`config.mk`:
```
export PLATFORM = ihp-sg13g2
export DESIGN_NAME = lfsr_bist_ctrl
export DESIGN_NICKNAME = d
export VERILOG_FILES = /design/src/rtl/lfsr_bist_ctrl_pkg.sv /design/src/rtl/lfsr_bist_ctrl_lfsr4_core.sv /design/src/rtl/lfsr_bist_ctrl.sv
export SDC_FILE = /design/constraint.sdc
export NUM_CORES = 1
export LEC_CHECK = 0
export BUFFER_PORTS_ARGS = -buffer_cell sg13g2_buf_4
export CORE_MARGIN = 20
export CORE_UTILIZATION = 50
export DETAILED_ROUTE_END_ITERATION = 10
export PLACE_DENSITY = 0.74
export SKIP_CTS_REPAIR_TIMING = 1
export SYNTH_ARGS = -nofsm -noshare
export SYNTH_HDL_FRONTEND = slang
export SYNTH_SLANG_ARGS = --single-unit
```
`constraint.sdc`:
```
create_clock -name clk -period 2.65 [get_ports clk]
set_input_delay 0.1325 -clock clk [delete_from_list [all_inputs] [get_ports clk]]
set_output_delay 0.1325 -clock clk [all_outputs]
set_load 0.05 [all_outputs]
```
`src/rtl/lfsr_bist_ctrl_pkg.sv`:
```
// Shared definitions for the LFSR BIST sequencer: state encoding, LFSR geometry,
// default seed and the x^4 + x^3 + 1 step function used by both the LFSR and the MISR.
package lfsr_bist_ctrl_pkg;

    localparam int unsigned LFSR_W = 4;
    localparam int unsigned TAP_HI = 3;
    localparam int unsigned TAP_LO = 2;
    localparam logic [LFSR_W-1:0] DEFAULT_SEED = 4'b0001;

    typedef enum logic [2:0] {
        ST_IDLE  = 3'd0,
        ST_RUN   = 3'd1,
        ST_DRAIN = 3'd2,
        ST_CHECK = 3'd3,
        ST_DONE  = 3'd4
    } bist_state_e;

    function automatic logic [LFSR_W-1:0] lfsr_step(input logic [LFSR_W-1:0] s);
        return {s[LFSR_W-2:0], s[TAP_HI] ^ s[TAP_LO]};
    endfunction

endpackage

```
`src/rtl/lfsr_bist_ctrl_lfsr4_core.sv`:
```
// 4-bit Fibonacci LFSR (x^4 + x^3 + 1) with synchronous load and step enable.
// Load has priority over enable so a run restart always begins from the seed.
module lfsr4_core
    import lfsr_bist_ctrl_pkg::*;
#(
    parameter logic [LFSR_W-1:0] RST_VAL = DEFAULT_SEED
) (
    input  logic              clk,
    input  logic              async_rst,
    input  logic              en_i,
    input  logic              load_i,
    input  logic [LFSR_W-1:0] seed_i,
    output logic [LFSR_W-1:0] state_o
);

    logic [LFSR_W-1:0] state_q, state_d;

    always_comb begin
        state_d = state_q;
        if (load_i) begin
            state_d = seed_i;
        end else if (en_i) begin
            state_d = lfsr_step(state_q);
        end
    end

    always_ff @(posedge clk or negedge async_rst) begin
        if (!async_rst) begin
            state_q <= RST_VAL;
        end else begin
            state_q <= state_d;
        end
    end

    assign state_o = state_q;

endmodule

```
`src/rtl/lfsr_bist_ctrl.sv`:
```
// BIST sequencer: streams PAT_CNT LFSR patterns, compacts responses into a MISR and
// checks the signature. Optional response watchdog enabled by `define BIST_TIMEOUT_EN.
module lfsr_bist_ctrl
    import lfsr_bist_ctrl_pkg::*;
#(
    parameter int unsigned       PAT_CNT = 15,
    parameter logic [LFSR_W-1:0] SEED    = DEFAULT_SEED,
    parameter int unsigned       TIMEOUT = 64
) (
    input  logic              clk,
    input  logic              async_rst,
    input  logic              sync_rst,
    input  logic              start,
    input  logic [LFSR_W-1:0] exp_sig,
    output logic              pat_valid,
    input  logic              pat_ready,
    output logic [LFSR_W-1:0] pat_data,
    input  logic              resp_valid,
    input  logic [LFSR_W-1:0] resp_in,
    output logic              busy,
    output logic              done,
    output logic              pass,
    output logic              timeout
);

    localparam logic [3:0] NUM_PAT  = 4'(PAT_CNT);
    localparam logic [3:0] LAST_PAT = 4'(PAT_CNT - 1);

    if (PAT_CNT < 1 || PAT_CNT > 15 || SEED == '0 || TIMEOUT < 1) begin : g_cfg_err
        $error("lfsr_bist_ctrl: unsupported PAT_CNT/SEED/TIMEOUT");
    end

    bist_state_e       state_q, state_d;
    logic [LFSR_W-1:0] misr_q, misr_d;
    logic [3:0]        issue_cnt_q, issue_cnt_d;
    logic [3:0]        resp_cnt_q, resp_cnt_d;
    logic              pass_q, pass_d;
    logic              start_go, pat_hs, resp_acc;

`ifdef BIST_TIMEOUT_EN
    localparam int unsigned WD_W = $clog2(TIMEOUT + 1);
    localparam logic [WD_W-1:0] WD_LAST = WD_W'(TIMEOUT - 1);
    logic [WD_W-1:0] wd_q, wd_d;
    logic            timeout_q, timeout_d;
`endif

    assign start_go = start && (state_q == ST_IDLE || state_q == ST_DONE);
    assign pat_hs   = (state_q == ST_RUN) && pat_ready;
    assign resp_acc = resp_valid && (state_q == ST_RUN || state_q == ST_DRAIN)
                      && (resp_cnt_q < NUM_PAT);

    // Reload on sync reset too, so the LFSR follows the same priority as the rest.
    lfsr4_core #(
        .RST_VAL (SEED)
    ) u_pat_lfsr (
        .clk       (clk),
        .async_rst (async_rst),
        .en_i      (pat_hs),
        .load_i    (sync_rst || start_go),
        .seed_i    (SEED),
        .state_o   (pat_data)
    );

    always_comb begin
        state_d     = state_q;
        misr_d      = misr_q;
        issue_cnt_d = issue_cnt_q;
        resp_cnt_d  = resp_cnt_q;
        pass_d      = pass_q;
        pat_valid   = 1'b0;
        busy        = 1'b0;
        done        = 1'b0;
`ifdef BIST_TIMEOUT_EN
        wd_d        = wd_q;
        timeout_d   = timeout_q;
`endif

        if (resp_acc) begin
            misr_d     = lfsr_step(misr_q) ^ resp_in;
            resp_cnt_d = resp_cnt_q + 4'd1;
        end
        if (pat_hs) begin
            issue_cnt_d = issue_cnt_q + 4'd1;
        end

        unique case (state_q)
            ST_IDLE, ST_DONE: begin
                done = (state_q == ST_DONE);
                if (start_go) begin
                    state_d     = ST_RUN;
                    misr_d      = '0;
                    issue_cnt_d = '0;
                    resp_cnt_d  = '0;
                    pass_d      = 1'b0;
                end
            end
            ST_RUN: begin
                pat_valid = 1'b1;
                busy      = 1'b1;
                if (pat_hs && issue_cnt_q == LAST_PAT) begin
                    state_d = ST_DRAIN;
                end
            end
            ST_DRAIN: begin
                busy = 1'b1;
                if (resp_cnt_q == NUM_PAT) begin
                    state_d = ST_CHECK;
                end
            end
            ST_CHECK: begin
                busy    = 1'b1;
                pass_d  = (misr_q == exp_sig);
                state_d = ST_DONE;
            end
            default: state_d = ST_IDLE;
        endcase

`ifdef BIST_TIMEOUT_EN
        // A completed drain wins over a watchdog expiring in the same cycle.
        if (state_q == ST_RUN || state_q == ST_DRAIN) begin
            if (resp_acc) begin
                wd_d = '0;
            end else if (wd_q == WD_LAST && state_d != ST_CHECK) begin
                state_d   = ST_DONE;
                timeout_d = 1'b1;
                pass_d    = 1'b0;
            end else begin
                wd_d = wd_q + 1'b1;
            end
        end
        if (start_go) begin
            wd_d      = '0;
            timeout_d = 1'b0;
        end
`endif
    end

    always_ff @(posedge clk or negedge async_rst) begin
        if (!async_rst) begin
            state_q     <= ST_IDLE;
            misr_q      <= '0;
            issue_cnt_q <= '0;
            resp_cnt_q  <= '0;
            pass_q      <= 1'b0;
        end else if (sync_rst) begin
            state_q     <= ST_IDLE;
            misr_q      <= '0;
            issue_cnt_q <= '0;
            resp_cnt_q  <= '0;
            pass_q      <= 1'b0;
        end else begin
            state_q     <= state_d;
            misr_q      <= misr_d;
            issue_cnt_q <= issue_cnt_d;
            resp_cnt_q  <= resp_cnt_d;
            pass_q      <= pass_d;
        end
    end

`ifdef BIST_TIMEOUT_EN
    always_ff @(posedge clk or negedge async_rst) begin
        if (!async_rst) begin
            wd_q      <= '0;
            timeout_q <= 1'b0;
        end else if (sync_rst) begin
            wd_q      <= '0;
            timeout_q <= 1'b0;
        end else begin
            wd_q      <= wd_d;
            timeout_q <= timeout_d;
        end
    end

    assign timeout = timeout_q;
`else
    assign timeout = 1'b0;
`endif

    assign pass = pass_q;

endmodule
```
# --- Word-level counts from Yosys, hierarchy flattened ---
# Cells that the tools add are included.
totals:
  ff_bits: 20
  input_bits: 14
  output_inout_bits: 9
  elab_cells: 62
classes:
  addsub: 2
  n_lt_le_gt_ge: 1
  n_eq_ne: 10
  n_mux: 25
  bitwise: 3
  reduce_logical: 15
ops:
  columns: ["cell", "count"]
  rows:
  - ["two-way mux 4 bit", 14]
  - ["two-way mux 3 bit", 4]
  - ["case mux 3 bit (4 select lines)", 1]
  - ["adder 4 x 1 -> 4 bit (second input constant)", 2]
  - ["== test 4 bit (second input constant)", 2]
  - ["== test 3 x 2 -> 1 bit (second input constant)", 2]
  - ["!= test 3 x 2 -> 1 bit (second input constant)", 2]
  - ["logical AND 1 bit", 5]
  - ["two-way mux 1 bit", 5]
  - ["== test 4 bit", 1]
  - ["less-than comparator 4 bit (second input constant)", 1]
  - ["XOR 4 bit", 1]
  - ["== test 3 x 1 -> 1 bit (second input constant)", 1]
  - ["== test 3 bit (second input constant)", 1]
  - ["zero test 3 bit", 1]
  - ["logical OR 1 bit", 3]
  - ["!= test 3 bit (second input constant)", 1]
  - ["AND reduction 3 bit", 1]
  - ["nonzero test 3 bit", 1]
  - ["OR reduction 3 bit", 1]
  - ["case mux 1 bit (2 select lines)", 1]
  - ["AND reduction 2 bit", 1]
  - ["nonzero test 2 bit", 1]
  - ["OR reduction 2 bit", 1]
  - ["XOR 1 bit", 2]

# --- Logic depth before layout (Yosys ltp) ---
# Gate-level depths: netlist (run 1).
logic_depth:
  ltp_word: 8
  depth_mapped: 6
  mapped_depth_nobuf: 4

# --- By module ---
# A second synthesis (run 1) with hierarchy kept.
unflattened:
  cells_unflattened: 118
  hier_area_um2: 1983.1
modules_own_cells:
  columns: ["module", "instances", "cells_per_inst", "area_per_inst_um2"]
  rows:
  - ["lfsr_bist_ctrl", 1, 98, 1623.9]
  - ["lfsr4_core", 1, 20, 359.2]

# --- Worst setup path before layout (run 1) ---
# OpenSTA, ideal clock, no wires.
synth_path:
  kind: "register -> register"
  start: "register state_q[1]"
  end: "register u_pat_lfsr.state_q[1], in the netlist u_pat_lfsr.state_o[1]"
  setup_time_ns: 0.117
  t_arrival_ns: 0.839
  setup_slack_ns: 1.695
  stages_incl_launch_ff: 6
  n_path_buf: 1
  synth_period_minus_slack_ns: 0.955
  cell_sequence: "dfrbpq_1 > buf_16 > nand2b_2 > nor3_2 > mux2_1 > and2_1"
synth_via:
  elab_chain_len: 5
synth_rtl:
  columns: ["item", "line", "source"]
  rows:
  - ["start: declaration", "lfsr_bist_ctrl.sv:33", "bist_state_e state_q, state_d;"]
  - ["start signal: assignment", "lfsr_bist_ctrl.sv:152", "state_q <= state_d;"]
  - ["== test 3 bit or zero test 3 bit (tied branches)", "lfsr_bist_ctrl.sv:47", "assign start_go = start && (state_q == ST_IDLE || state_q == ST_DONE);"]
  - ["logical OR 1 bit", "lfsr_bist_ctrl.sv:47", null]
  - ["logical AND 1 bit", "lfsr_bist_ctrl.sv:47", null]
  - ["logical OR 1 bit", "lfsr_bist_ctrl.sv:59", ".load_i (sync_rst || start_go),"]
  - ["two-way mux 4 bit or nonzero test 2 bit (tied branches)", null, null]
  - ["end signal: assignment", "lfsr_bist_ctrl_lfsr4_core.sv:31", "state_q <= state_d;"]
  - ["end: declaration", "lfsr_bist_ctrl_lfsr4_core.sv:16", "logic [LFSR_W-1:0] state_q, state_d;"]
# Several ways; a longest one is shown, not always the timed one.
# A chain may end at the register's enable or synchronous reset.

# --- Worst setup path after layout (run 1) ---
layout_path:
  start: "register state_q[0]"
  end: "register misr_q[3]"
layout_via:
  elab_chain_len: 8
layout_rtl:
  columns: ["item", "line", "source"]
  rows:
  - ["== test 3 x 1 -> 1 bit or == test 3 x 2 -> 1 bit (tied branches)", "lfsr_bist_ctrl.sv:49", "assign resp_acc = resp_valid && (state_q == ST_RUN || state_q == ST_DRAIN)"]
  - ["logical OR 1 bit", "lfsr_bist_ctrl.sv:49", null]
  - ["logical AND 1 bit", "lfsr_bist_ctrl.sv:49", null]
  - ["logical AND 1 bit", "lfsr_bist_ctrl.sv:50", "&& (resp_cnt_q < NUM_PAT);"]
  - ["two-way mux 4 bit", "lfsr_bist_ctrl.sv:78", "if (resp_acc) begin"]
  - ["two-way mux 4 bit", "lfsr_bist_ctrl.sv:89", "if (start_go) begin"]
  - ["two-way mux 4 bit *", "lfsr_bist_ctrl.sv:86", "unique case (state_q)"]
  - ["two-way mux 4 bit *", "lfsr_bist_ctrl.sv:145", "end else if (sync_rst) begin"]
  - ["end signal: assignment", "lfsr_bist_ctrl.sv:153", "misr_q <= misr_d;"]
  - ["end: declaration", "lfsr_bist_ctrl.sv:34", "logic [LFSR_W-1:0] misr_q, misr_d;"]
# Every way passes the cells marked *; elsewhere a longest branch is shown, timed or not.

==> results of run 1 <==
## stage by stage
| stage | power, W | std cells |
|---|---|---|
| finish | 0.0006164 | 150 |
| global route | 0.0006378 | 150 |
| CTS | 0.0006202 | 150 |
| detailed placement | 0.0005252 | 145 |
| global placement | 0.0005233 | 145 |
| floorplan | 0.0004907 | 123 |
## layout by cell type, fill, tap and decap left out, types with 2 or more instances in the layout
cell | synthesis | routed
a21oi_1 | 9 | 9
and2_1 | 6 | 6
buf_1 | 1 | 6
buf_2 | 3 | 5
buf_4 | 0 | 21
dfrbpq_1 | 20 | 20
inv_1 | 5 | 5
nand2_1 | 6 | 6
nand2b_1 | 6 | 6
nand3_1 | 6 | 6
nand4_1 | 4 | 4
nor2_1 | 15 | 15
nor2b_1 | 6 | 6
nor3_1 | 5 | 5
nor4_1 | 4 | 4
o21ai_1 | 2 | 2
xnor2_1 | 5 | 5
xor2_1 | 12 | 12
## critical path: cells and delay by family, from the launching register on
kind          cells  cell delay (ns)
flops             1             0.27
simple gates      3             0.54
xor+xnor          1             0.23
## cell families after synthesis
| family | Yosys count | synth area share [%] |
|---|---|---|
| DFF | 20 | 48.04 |
| xor gates and xnor gates | 17 | 12.10 |
| buffers and inverters | 10 | 5.249 |
| muxes | 2 | 1.868 |
| AOI/OAI and AO/OA | 11 | 4.893 |
| other | 1 | 0.3559 |
| and+or+nand+nor | 62 | 27.49 |
## worst max-delay path by stage
| stage | to | from | depth (start not counted) | slack [ns] |
|---|---|---|---|---|
| 2_1_floorplan | u_pat_lfsr.state_o[1] | state_q[1] | 5 | 1.69 |
| 3_3_place_gp | misr_q[2] | state_q[0] | 4 | 1.54 |
| 3_5_place_dp | misr_q[3] | state_q[0] | 4 | 1.50 |
| 4_1_cts | misr_q[3] | state_q[0] | 4 | 1.49 |
| 5_1_grt | misr_q[3] | state_q[0] | 4 | 1.38 |
| 6_report | misr_q[3] | state_q[0] | 4 | 1.49 |
## registers in the layout, indices dropped and copies added, names as in the netlist
register,flops
pass,1
issue_cnt_q,4
resp_cnt_q,4
u_pat_lfsr.state_o,4
state_q,3
misr_q,4
## final cells by class
class / count / share of cell area [%]
tie cells: 1 / 0.3084
inverters: 5 / 1.157
clock buffers: 5 / 1.928
repair buffers: 27 / 14.80
multi-input cells: 92 / 40.17
flip-flops and latches: 20 / 41.63
## power groups by stage
| stage | sequential [W] | clock (W) | combinational, W |
|---|---|---|---|
| after floorplan | 0.000437 | 0 | 0.0000542 |
| after global placement | 0.000436 | 0 | 0.0000872 |
| after detailed placement | 0.000436 | 0 | 0.0000888 |
| after CTS | 0.000430 | 0.000101 | 0.0000893 |
| after global routing | 0.000430 | 0.000112 | 0.0000958 |
| final | 0.000430 | 0.0000981 | 0.0000885 |
## routing by layer
metal / wire length [um] / global-route usage, % / vias to the layer above
Metal2: 1873 / 12.07 / 403
Metal1: - / - / 478
Metal4: 21 / 0 / 0
Metal5: 0 / 0 / -
Metal3: 1551 / 7.736 / 10
==> impl_metrics.yaml, run 1 <==
synth:
  syn-num-nets: 137
  synth-seq-area-share_pct: 48.04
  yosys-top-cells-count: "dfrbpq_1, nor2_1, xor2_1"
  syn-cell-area_um2: 2039
  synth-main-ff-cell: "dfrbpq_1"
  ys_top_cells_by_area: "dfrbpq_1, xor2_1, nor2_1, a21oi_1, xnor2_1"
  yosysTopAreaCellShare_pct: 48.04
  yosysWarningCount: 1
  yosysMostFrequentCell: "dfrbpq_1"
  ys_ff_latch: 20
  netlist_instances: 123
  post_synth_num_cell_types: 25
  synth_largest_area_cell: "dfrbpq_1"
  syn_avg_cell_area_um2: 16.58
outcome:
  status: "completed"
clocking:
  htreeDepth: 2
  cts_buffers: 5
  cts_tree: "built"
  insertion_delay_ns: 0.19
  clockBufferDepth: 2
  path_clk_slew_ns: 0.06
  cts.sinks: 20
  root_buffer: "buf_2"
timing:
  period_share_pct: 43.61
  fin_ws_ns: 1.494
  timing.fmax_mhz: 865.3
  worst_pin_slew_ns: 0.2681
  relSlewSlack_pct: 89.31
  rsz0062_at_grt: "false"
  finalCriticalPeriod_ns: 1.156
  setup_viol: 0
  finalClockSkew_ns: 0.004580
  setup_tns_ns: 0
  hold_viol: 0
  drv_slew: 0
  holdWs_ns: 0.1070
  drv_fanout: 0
worst_setup_path:
  reg2reg_slack_ns: 1.49
  crit_slowest_cell: "nand3_1"
  end_kind: "register"
  cp_slowest_stage_delay_ns: 0.29
  critPathKind: "reg -> reg"
  worstPathRequired_ns: 2.70
  cp_max_fo: 8
  r2r_start: "state_q[0]"
  worst_r2r_endpoint: "misr_q[3]"
  startpoint_type: "register"
  path_cells: "xor2_1 -> nand3_1 -> nor2b_1 -> nor3_1"
  reg2reg_depth: 4
  cp_data_arrival_time_ns: 1.21
die:
  dieArea_um2: 10790
  die_w_um: 103.9
  tapcell.inserted: 0
  initial_core_util_pct: 53.22
  core_area_um2: 3832
  num_io_pins: 23
  rows: 16
  die_h_um: 103.9
route:
  vias_per_cell: 5.940
  drt_pass1_iterations: 4
  num_vias: 891
  drc_errors: 0
  wl_um: 3447
  drt_iter0_markers: 60
  wl_per_cell_um: 22.98
  final_antenna_net_count: 0
worst_hold_path:
  hold_path.class: "in -> reg"
  min-delay-start: "sync_rst"
  holdPathEnd: "state_q[2]"
  whs_path_depth: 2
pwr:
  power_switching_w: 0.0001178
  p_comb_share_pct: 14.4
  peakVddDrop_uv: 1918
  intPower_w: 0.0004985
  p_sw_share_pct: 19.11
  clkPwrFrac_pct: 15.9
  p_leak_nw: 104.6
  powerDensity_nw_per_um2: 261.9
  seqPwrFrac_pct: 69.7
grt:
  first_global_vias: 922
  grt_usage_pct: 4.809
  grt_max_degree: 9
  antenna_found_initial: 0
  overflow: 0
  grt_pass1_wl_um: 5659
placed_design:
  place_congestion: 0.5111
  place_area_um2: 2308
  dp_slack_ns: 1.503
  io_buffers: 21
  dp.final_hpwl_um: 2768
final_layout:
  utilization_pct: 61.41
  n_antenna_cell: 0
  multiInputGateArea_um2: 945.3
  final_cell_area_um2: 2353
  seqCellArea_um2: 979.8
  num-fill-cells: 201
  final_layout_size_suffix_gt1_share_pct: 19.33
  syn2layout_area_growth_pct: 15.39
  nNetsFinal: 166
job:
  maxCapViolations: 0
Power figures use the tool's default switching activity.
==> inputs of run 2 (changes only) <==
==> constraint.sdc (replaced) <==
create_clock -name clk -period 1.1 [get_ports clk]
set_input_delay 0.055 -clock clk [delete_from_list [all_inputs] [get_ports clk]]
set_output_delay 0.055 -clock clk [all_outputs]
set_load 0.05 [all_outputs]
==> run 2 against run 1 <==
First-iteration DRC count up 27%. Via count up 0.11%. Routed wire length up 1.9%. Core utilization up 1.0 points. Maximum frequency up 13%. Sequential share of layout area down 0.62 points. Critical path type unchanged. Critical endpoint is now u_pat_lfsr.state_o[0].
==> impl_metrics.yaml, run 2 (synthesis gave the netlist of run 1 again) <==
outcome:
  status: "completed"
timing:
  drv_fanout: 0
  finalClockSkew_ns: 0.01007
  finalCriticalPeriod_ns: 1.020
  timing.fmax_mhz: 980.3
  holdWs_ns: 0.01269
  relSlewSlack_pct: 89.67
  worst_pin_slew_ns: 0.2590
  period_share_pct: 92.74
  setup_viol: 0
  setup_tns_ns: 0
  drv_slew: 0
  rsz0062_at_grt: "false"
  hold_viol: 0
die:
  die_h_um: 103.9
  rows: 16
  num_io_pins: 23
  tapcell.inserted: 0
  core_area_um2: 3832
  die_w_um: 103.9
  initial_core_util_pct: 53.22
  dieArea_um2: 10790
placed_design:
  numPlacedInstances: 147
  dp.final_hpwl_um: 2883
  place_congestion: 0.5127
  place_area_um2: 2326
  io_buffers: 21
pwr:
  powerDensity_nw_per_um2: 624.1
  p_leak_nw: 100.7
  p_sw_share_pct: 18.99
  seqPwrFrac_pct: 69.4
  peakVddDrop_uv: 4094
  power_switching_w: 0.0002837
  clkPwrFrac_pct: 15.7
  p_comb_share_pct: 14.9
  intPower_w: 0.001210
final_layout:
  final_cell_area_um2: 2393
  nNetsFinal: 169
  final_layout_size_suffix_gt1_share_pct: 22.22
  syn2layout_area_growth_pct: 17.35
  n_antenna_cell: 0
  final_common_cell: "buf_4"
  instances_no_fill: 153
  num-fill-cells: 206
  layout.cells.most_common_list: "buf_4, dfrbpq_1, nor2_1"
route:
  drt_pass1_iterations: 4
  wl_um: 3512
  vias_per_cell: 5.830
  drt_iter0_markers: 76
  wl_per_cell_um: 22.95
  num_vias: 892
  drc_errors: 0
  final_antenna_net_count: 0
clocking:
  cts_buffers: 5
  htreeDepth: 2
  insertion_delay_ns: 0.19
  root_buffer: "buf_2"
  path_clk_slew_ns: 0.06
  cts.sinks: 20
  cts_tree: "built"
  clockBufferDepth: 2
grt:
  first_global_vias: 940
  overflow: 0
  gr-usage-metal4_pct: 0
  grt_usage_pct: 4.926
  antenna_found_initial: 0
  gr-usage-metal3_pct: 7.871
  grt_max_degree: 9
  gr-max-usage-layer: "Metal2"
  grt_pass1_wl_um: 5839
  use_metal2_pct: 12.43
worst_hold_path:
  hold_path.class: "in -> reg"
worst_setup_path:
  startpoint_type: "register"
  critPathKind: "reg -> reg"
  cp_data_arrival_time_ns: 1.09
  worstPathRequired_ns: 1.17
  end_kind: "register"
  cp_max_fo: 7
job:
  maxCapViolations: 0
## run 2: cell count changes in the layout (fill, tap and decap cells not counted), sizes merged
cell  previous run  this run
buf             32        35
## run 2: cell type report
type | count | area [um2] | share of cell area, %
Sequential cell | 20 | 981.6 | 41.02
Multi-Input combinational cell | 92 | 950.7 | 39.73
Timing Repair Buffer | 30 | 381.0 | 15.92
Clock buffer | 5 | 45.36 | 1.895
Inverter | 5 | 27.22 | 1.137
Tie cell | 1 | 7.258 | 0.3033
## run 2: power groups by stage
stage / clock (W) / sequential, W / combinational (W)
final: 0.000235 / 0.00104 / 0.000222
after global routing: 0.000260 / 0.00104 / 0.000242
after CTS: 0.000244 / 0.00103 / 0.000220
after detailed placement: 0 / 0.00105 / 0.000218
after global placement: 0 / 0.00105 / 0.000214
after floorplan: 0 / 0.00105 / 0.000130
## run 2: worst paths after layout
path                       slack [ns]  cells after the start          start               endpoint
max                              0.08                      4     state_q[1]  u_pat_lfsr.state_o[0]
min                              0.01                      2       sync_rst                   pass
max reg2reg                      0.08                      4     state_q[1]  u_pat_lfsr.state_o[0]
min reg2reg                      0.30                      2  resp_cnt_q[3]          resp_cnt_q[3]
max in group asynchronous        0.74                      2      async_rst         issue_cnt_q[2]
min in group asynchronous        0.07                      1      async_rst          resp_cnt_q[2]
## run 2: per-stage QoR
step / utilization [%] / setup slack [ns] / total power (W)
detailed placement: 60.70 / 0.05497 / 0.001270
global placement: 60.70 / 0.1090 / 0.001264
CTS: 61.88 / 0.04388 / 0.001498
floorplan: - / 0.1447 / 0.001182
finish: 62.45 / 0.07990 / 0.001494
global route: 62.45 / 0.01509 / 0.001540
## run 2: worst max-delay path, cell delays in order (launching register included)
cell and delay [ns]:
dfrbpq_1 0.23, nand2b_2 0.16, nor3_2 0.23, mux2_2 0.24, nor2_1 0.05
## run 2: per-layer routing
| layer | up-vias | wire (um) |
|---|---|---|
| Metal5 | - | 0 |
| Metal2 | 392 | 1883 |
| Metal4 | 0 | 74 |
| Metal1 | 484 | - |
| Metal3 | 16 | 1554 |
==> inputs of run 3 (changes only) <==
--- a/config.mk
+++ b/config.mk
@@ -9,7 +9,7 @@
 export CORE_MARGIN = 20
 export CORE_UTILIZATION = 50
 export DETAILED_ROUTE_END_ITERATION = 10
-export PLACE_DENSITY = 0.74
+export PLACE_DENSITY = 0.78
 export SKIP_CTS_REPAIR_TIMING = 1
 export SYNTH_ARGS = -nofsm -noshare
 export SYNTH_HDL_FRONTEND = slang
==> run 3 against run 2 <==
Power shrank 0.49%. Largest cell class unchanged. Routed wire length decreased by 0.85%. Clock-buffer cell count unchanged. Critical path type unchanged. Via count up 1.8%.
==> impl_metrics.yaml, run 3 (synthesis gave the netlist of run 1 again) <==
outcome:
  status: "completed"
route:
  num_vias: 908
  final_antenna_net_count: 0
  wl_um: 3482
  wl_per_cell_um: 22.04
  drc_errors: 0
  drt_iter0_markers: 88
  drt_pass1_iterations: 4
  vias_per_cell: 5.747
die:
  core_area_um2: 3832
  initial_core_util_pct: 53.22
  num_io_pins: 23
  rows: 16
  dieArea_um2: 10790
  tapcell.inserted: 0
  die_w_um: 103.9
  die_h_um: 103.9
timing:
  relSlewSlack_pct: 90.70
  rsz0062_at_grt: "false"
  hold_viol: 0
  drv_slew: 0
  setup_viol: 0
  finalCriticalPeriod_ns: 1.001
  finalClockSkew_ns: 0.001478
  setup_tns_ns: 0
  period_share_pct: 91.00
  fin_ws_ns: 0.09900
  worst_pin_slew_ns: 0.2331
  drv_fanout: 0
  timing.fmax_mhz: 999.0
grt:
  antenna_found_initial: 0
  gr-max-usage-layer: "Metal2"
  use_metal2_pct: 12.75
  first_global_vias: 955
  grt_max_degree: 9
  gr-usage-metal4_pct: 0.3188
  grt_pass1_wl_um: 5709
  gr-usage-metal3_pct: 7.534
  grt_usage_pct: 4.965
  overflow: 0
placed_design:
  io_buffers: 21
  place_congestion: 0.5281
  dp.final_hpwl_um: 2842
  dp_slack_ns: 0.04618
final_layout:
  nNetsFinal: 174
  final_common_cell: "buf_4"
  layout.cells.most_common_list: "buf_4, dfrbpq_1, nor2_1"
  final_layout_size_suffix_gt1_share_pct: 19.62
  utilization_pct: 63.40
  syn2layout_area_growth_pct: 19.13
  n_antenna_cell: 0
clocking:
  cts.sinks: 20
  clockBufferDepth: 2
  cts_buffers: 5
  path_clk_slew_ns: 0.05
  root_buffer: "buf_2"
  insertion_delay_ns: 0.19
  cts_tree: "built"
  htreeDepth: 2
pwr:
  peakVddDrop_uv: 4606
  powerDensity_nw_per_um2: 611.8
  p_leak_nw: 100.1
worst_setup_path:
  worstPathRequired_ns: 1.17
  end_kind: "register"
  cp_max_fo: 5
  cp_data_arrival_time_ns: 1.07
  critPathKind: "reg -> reg"
  startpoint_type: "register"
worst_hold_path:
  hold_path.class: "in -> async"
job:
  maxCapViolations: 0
[run 3: changes by cell type in the layout (fill, tap and decap cells not counted)]
cell and change:
buf_1 +5, dfrbpq_2 -1, dlygate4sd3_1 +1, dfrbpq_1 +1, buf_2 -1, nand2b_1 +1, nand2b_2 -1
[run 3: path summary, 6_finish.rpt]
path / cells past startpoint / end / start / slack (ns)
min in group clk: 3 / u_pat_lfsr.state_o[1] / start / 0.09
hold / removal: 1 / pass / async_rst / 0.06
setup / recovery: 5 / u_pat_lfsr.state_o[0] / state_q[1] / 0.1
setup reg to reg: 5 / u_pat_lfsr.state_o[0] / state_q[1] / 0.1
max in group asynchronous: 2 / issue_cnt_q[2] / async_rst / 0.74
hold reg to reg: 2 / resp_cnt_q[3] / resp_cnt_q[3] / 0.30
[run 3: area by class of cell]
class                      count  area [um2]
clock buffer                   5       45.36
fill                         205        1403
inverter                       5       27.22
multi-input combinational     92       945.3
sequential                    20       979.8
tie                            1       7.258
timing repair buffer          35       424.6
[run 3: critical path, stage by stage (launching register included)]
cell and delay (ns):
dfrbpq_1 0.22, nand2b_2 0.16, nor3_2 0.17, buf_1 0.11
mux2_2 0.17, nor2_1 0.05
[run 3: power breakdown]
part	total [W]	internal, W	switching (W)
logic	0.000228	0.000109	0.000120
registers	0.00104	0.00102	0.0000204
clock network	0.000222	0.0000899	0.000132
[run 3: metrics by stage]
step / cells / hold WS (ns) / total power, W / cell area [um2]
2_1_floorplan: 123 / 0.1077 / 0.001182 / 2039
3_3_place_gp: 148 / 0.2165 / 0.001263 / 2330
3_5_place_dp: 148 / 0.2219 / 0.001269 / 2330
4_1_cts: 153 / 0.01184 / 0.001485 / 2375
5_1_grt: 158 / 0.02724 / 0.001545 / 2429
6_report: 158 / 0.05939 / 0.001486 / 2429
[run 3: layer usage]
layer / wire length [um] / share of wire, %
Metal5: 0 / 0
Metal3: 1419 / 41
Metal2: 1922 / 55
Metal4: 141 / 4.0
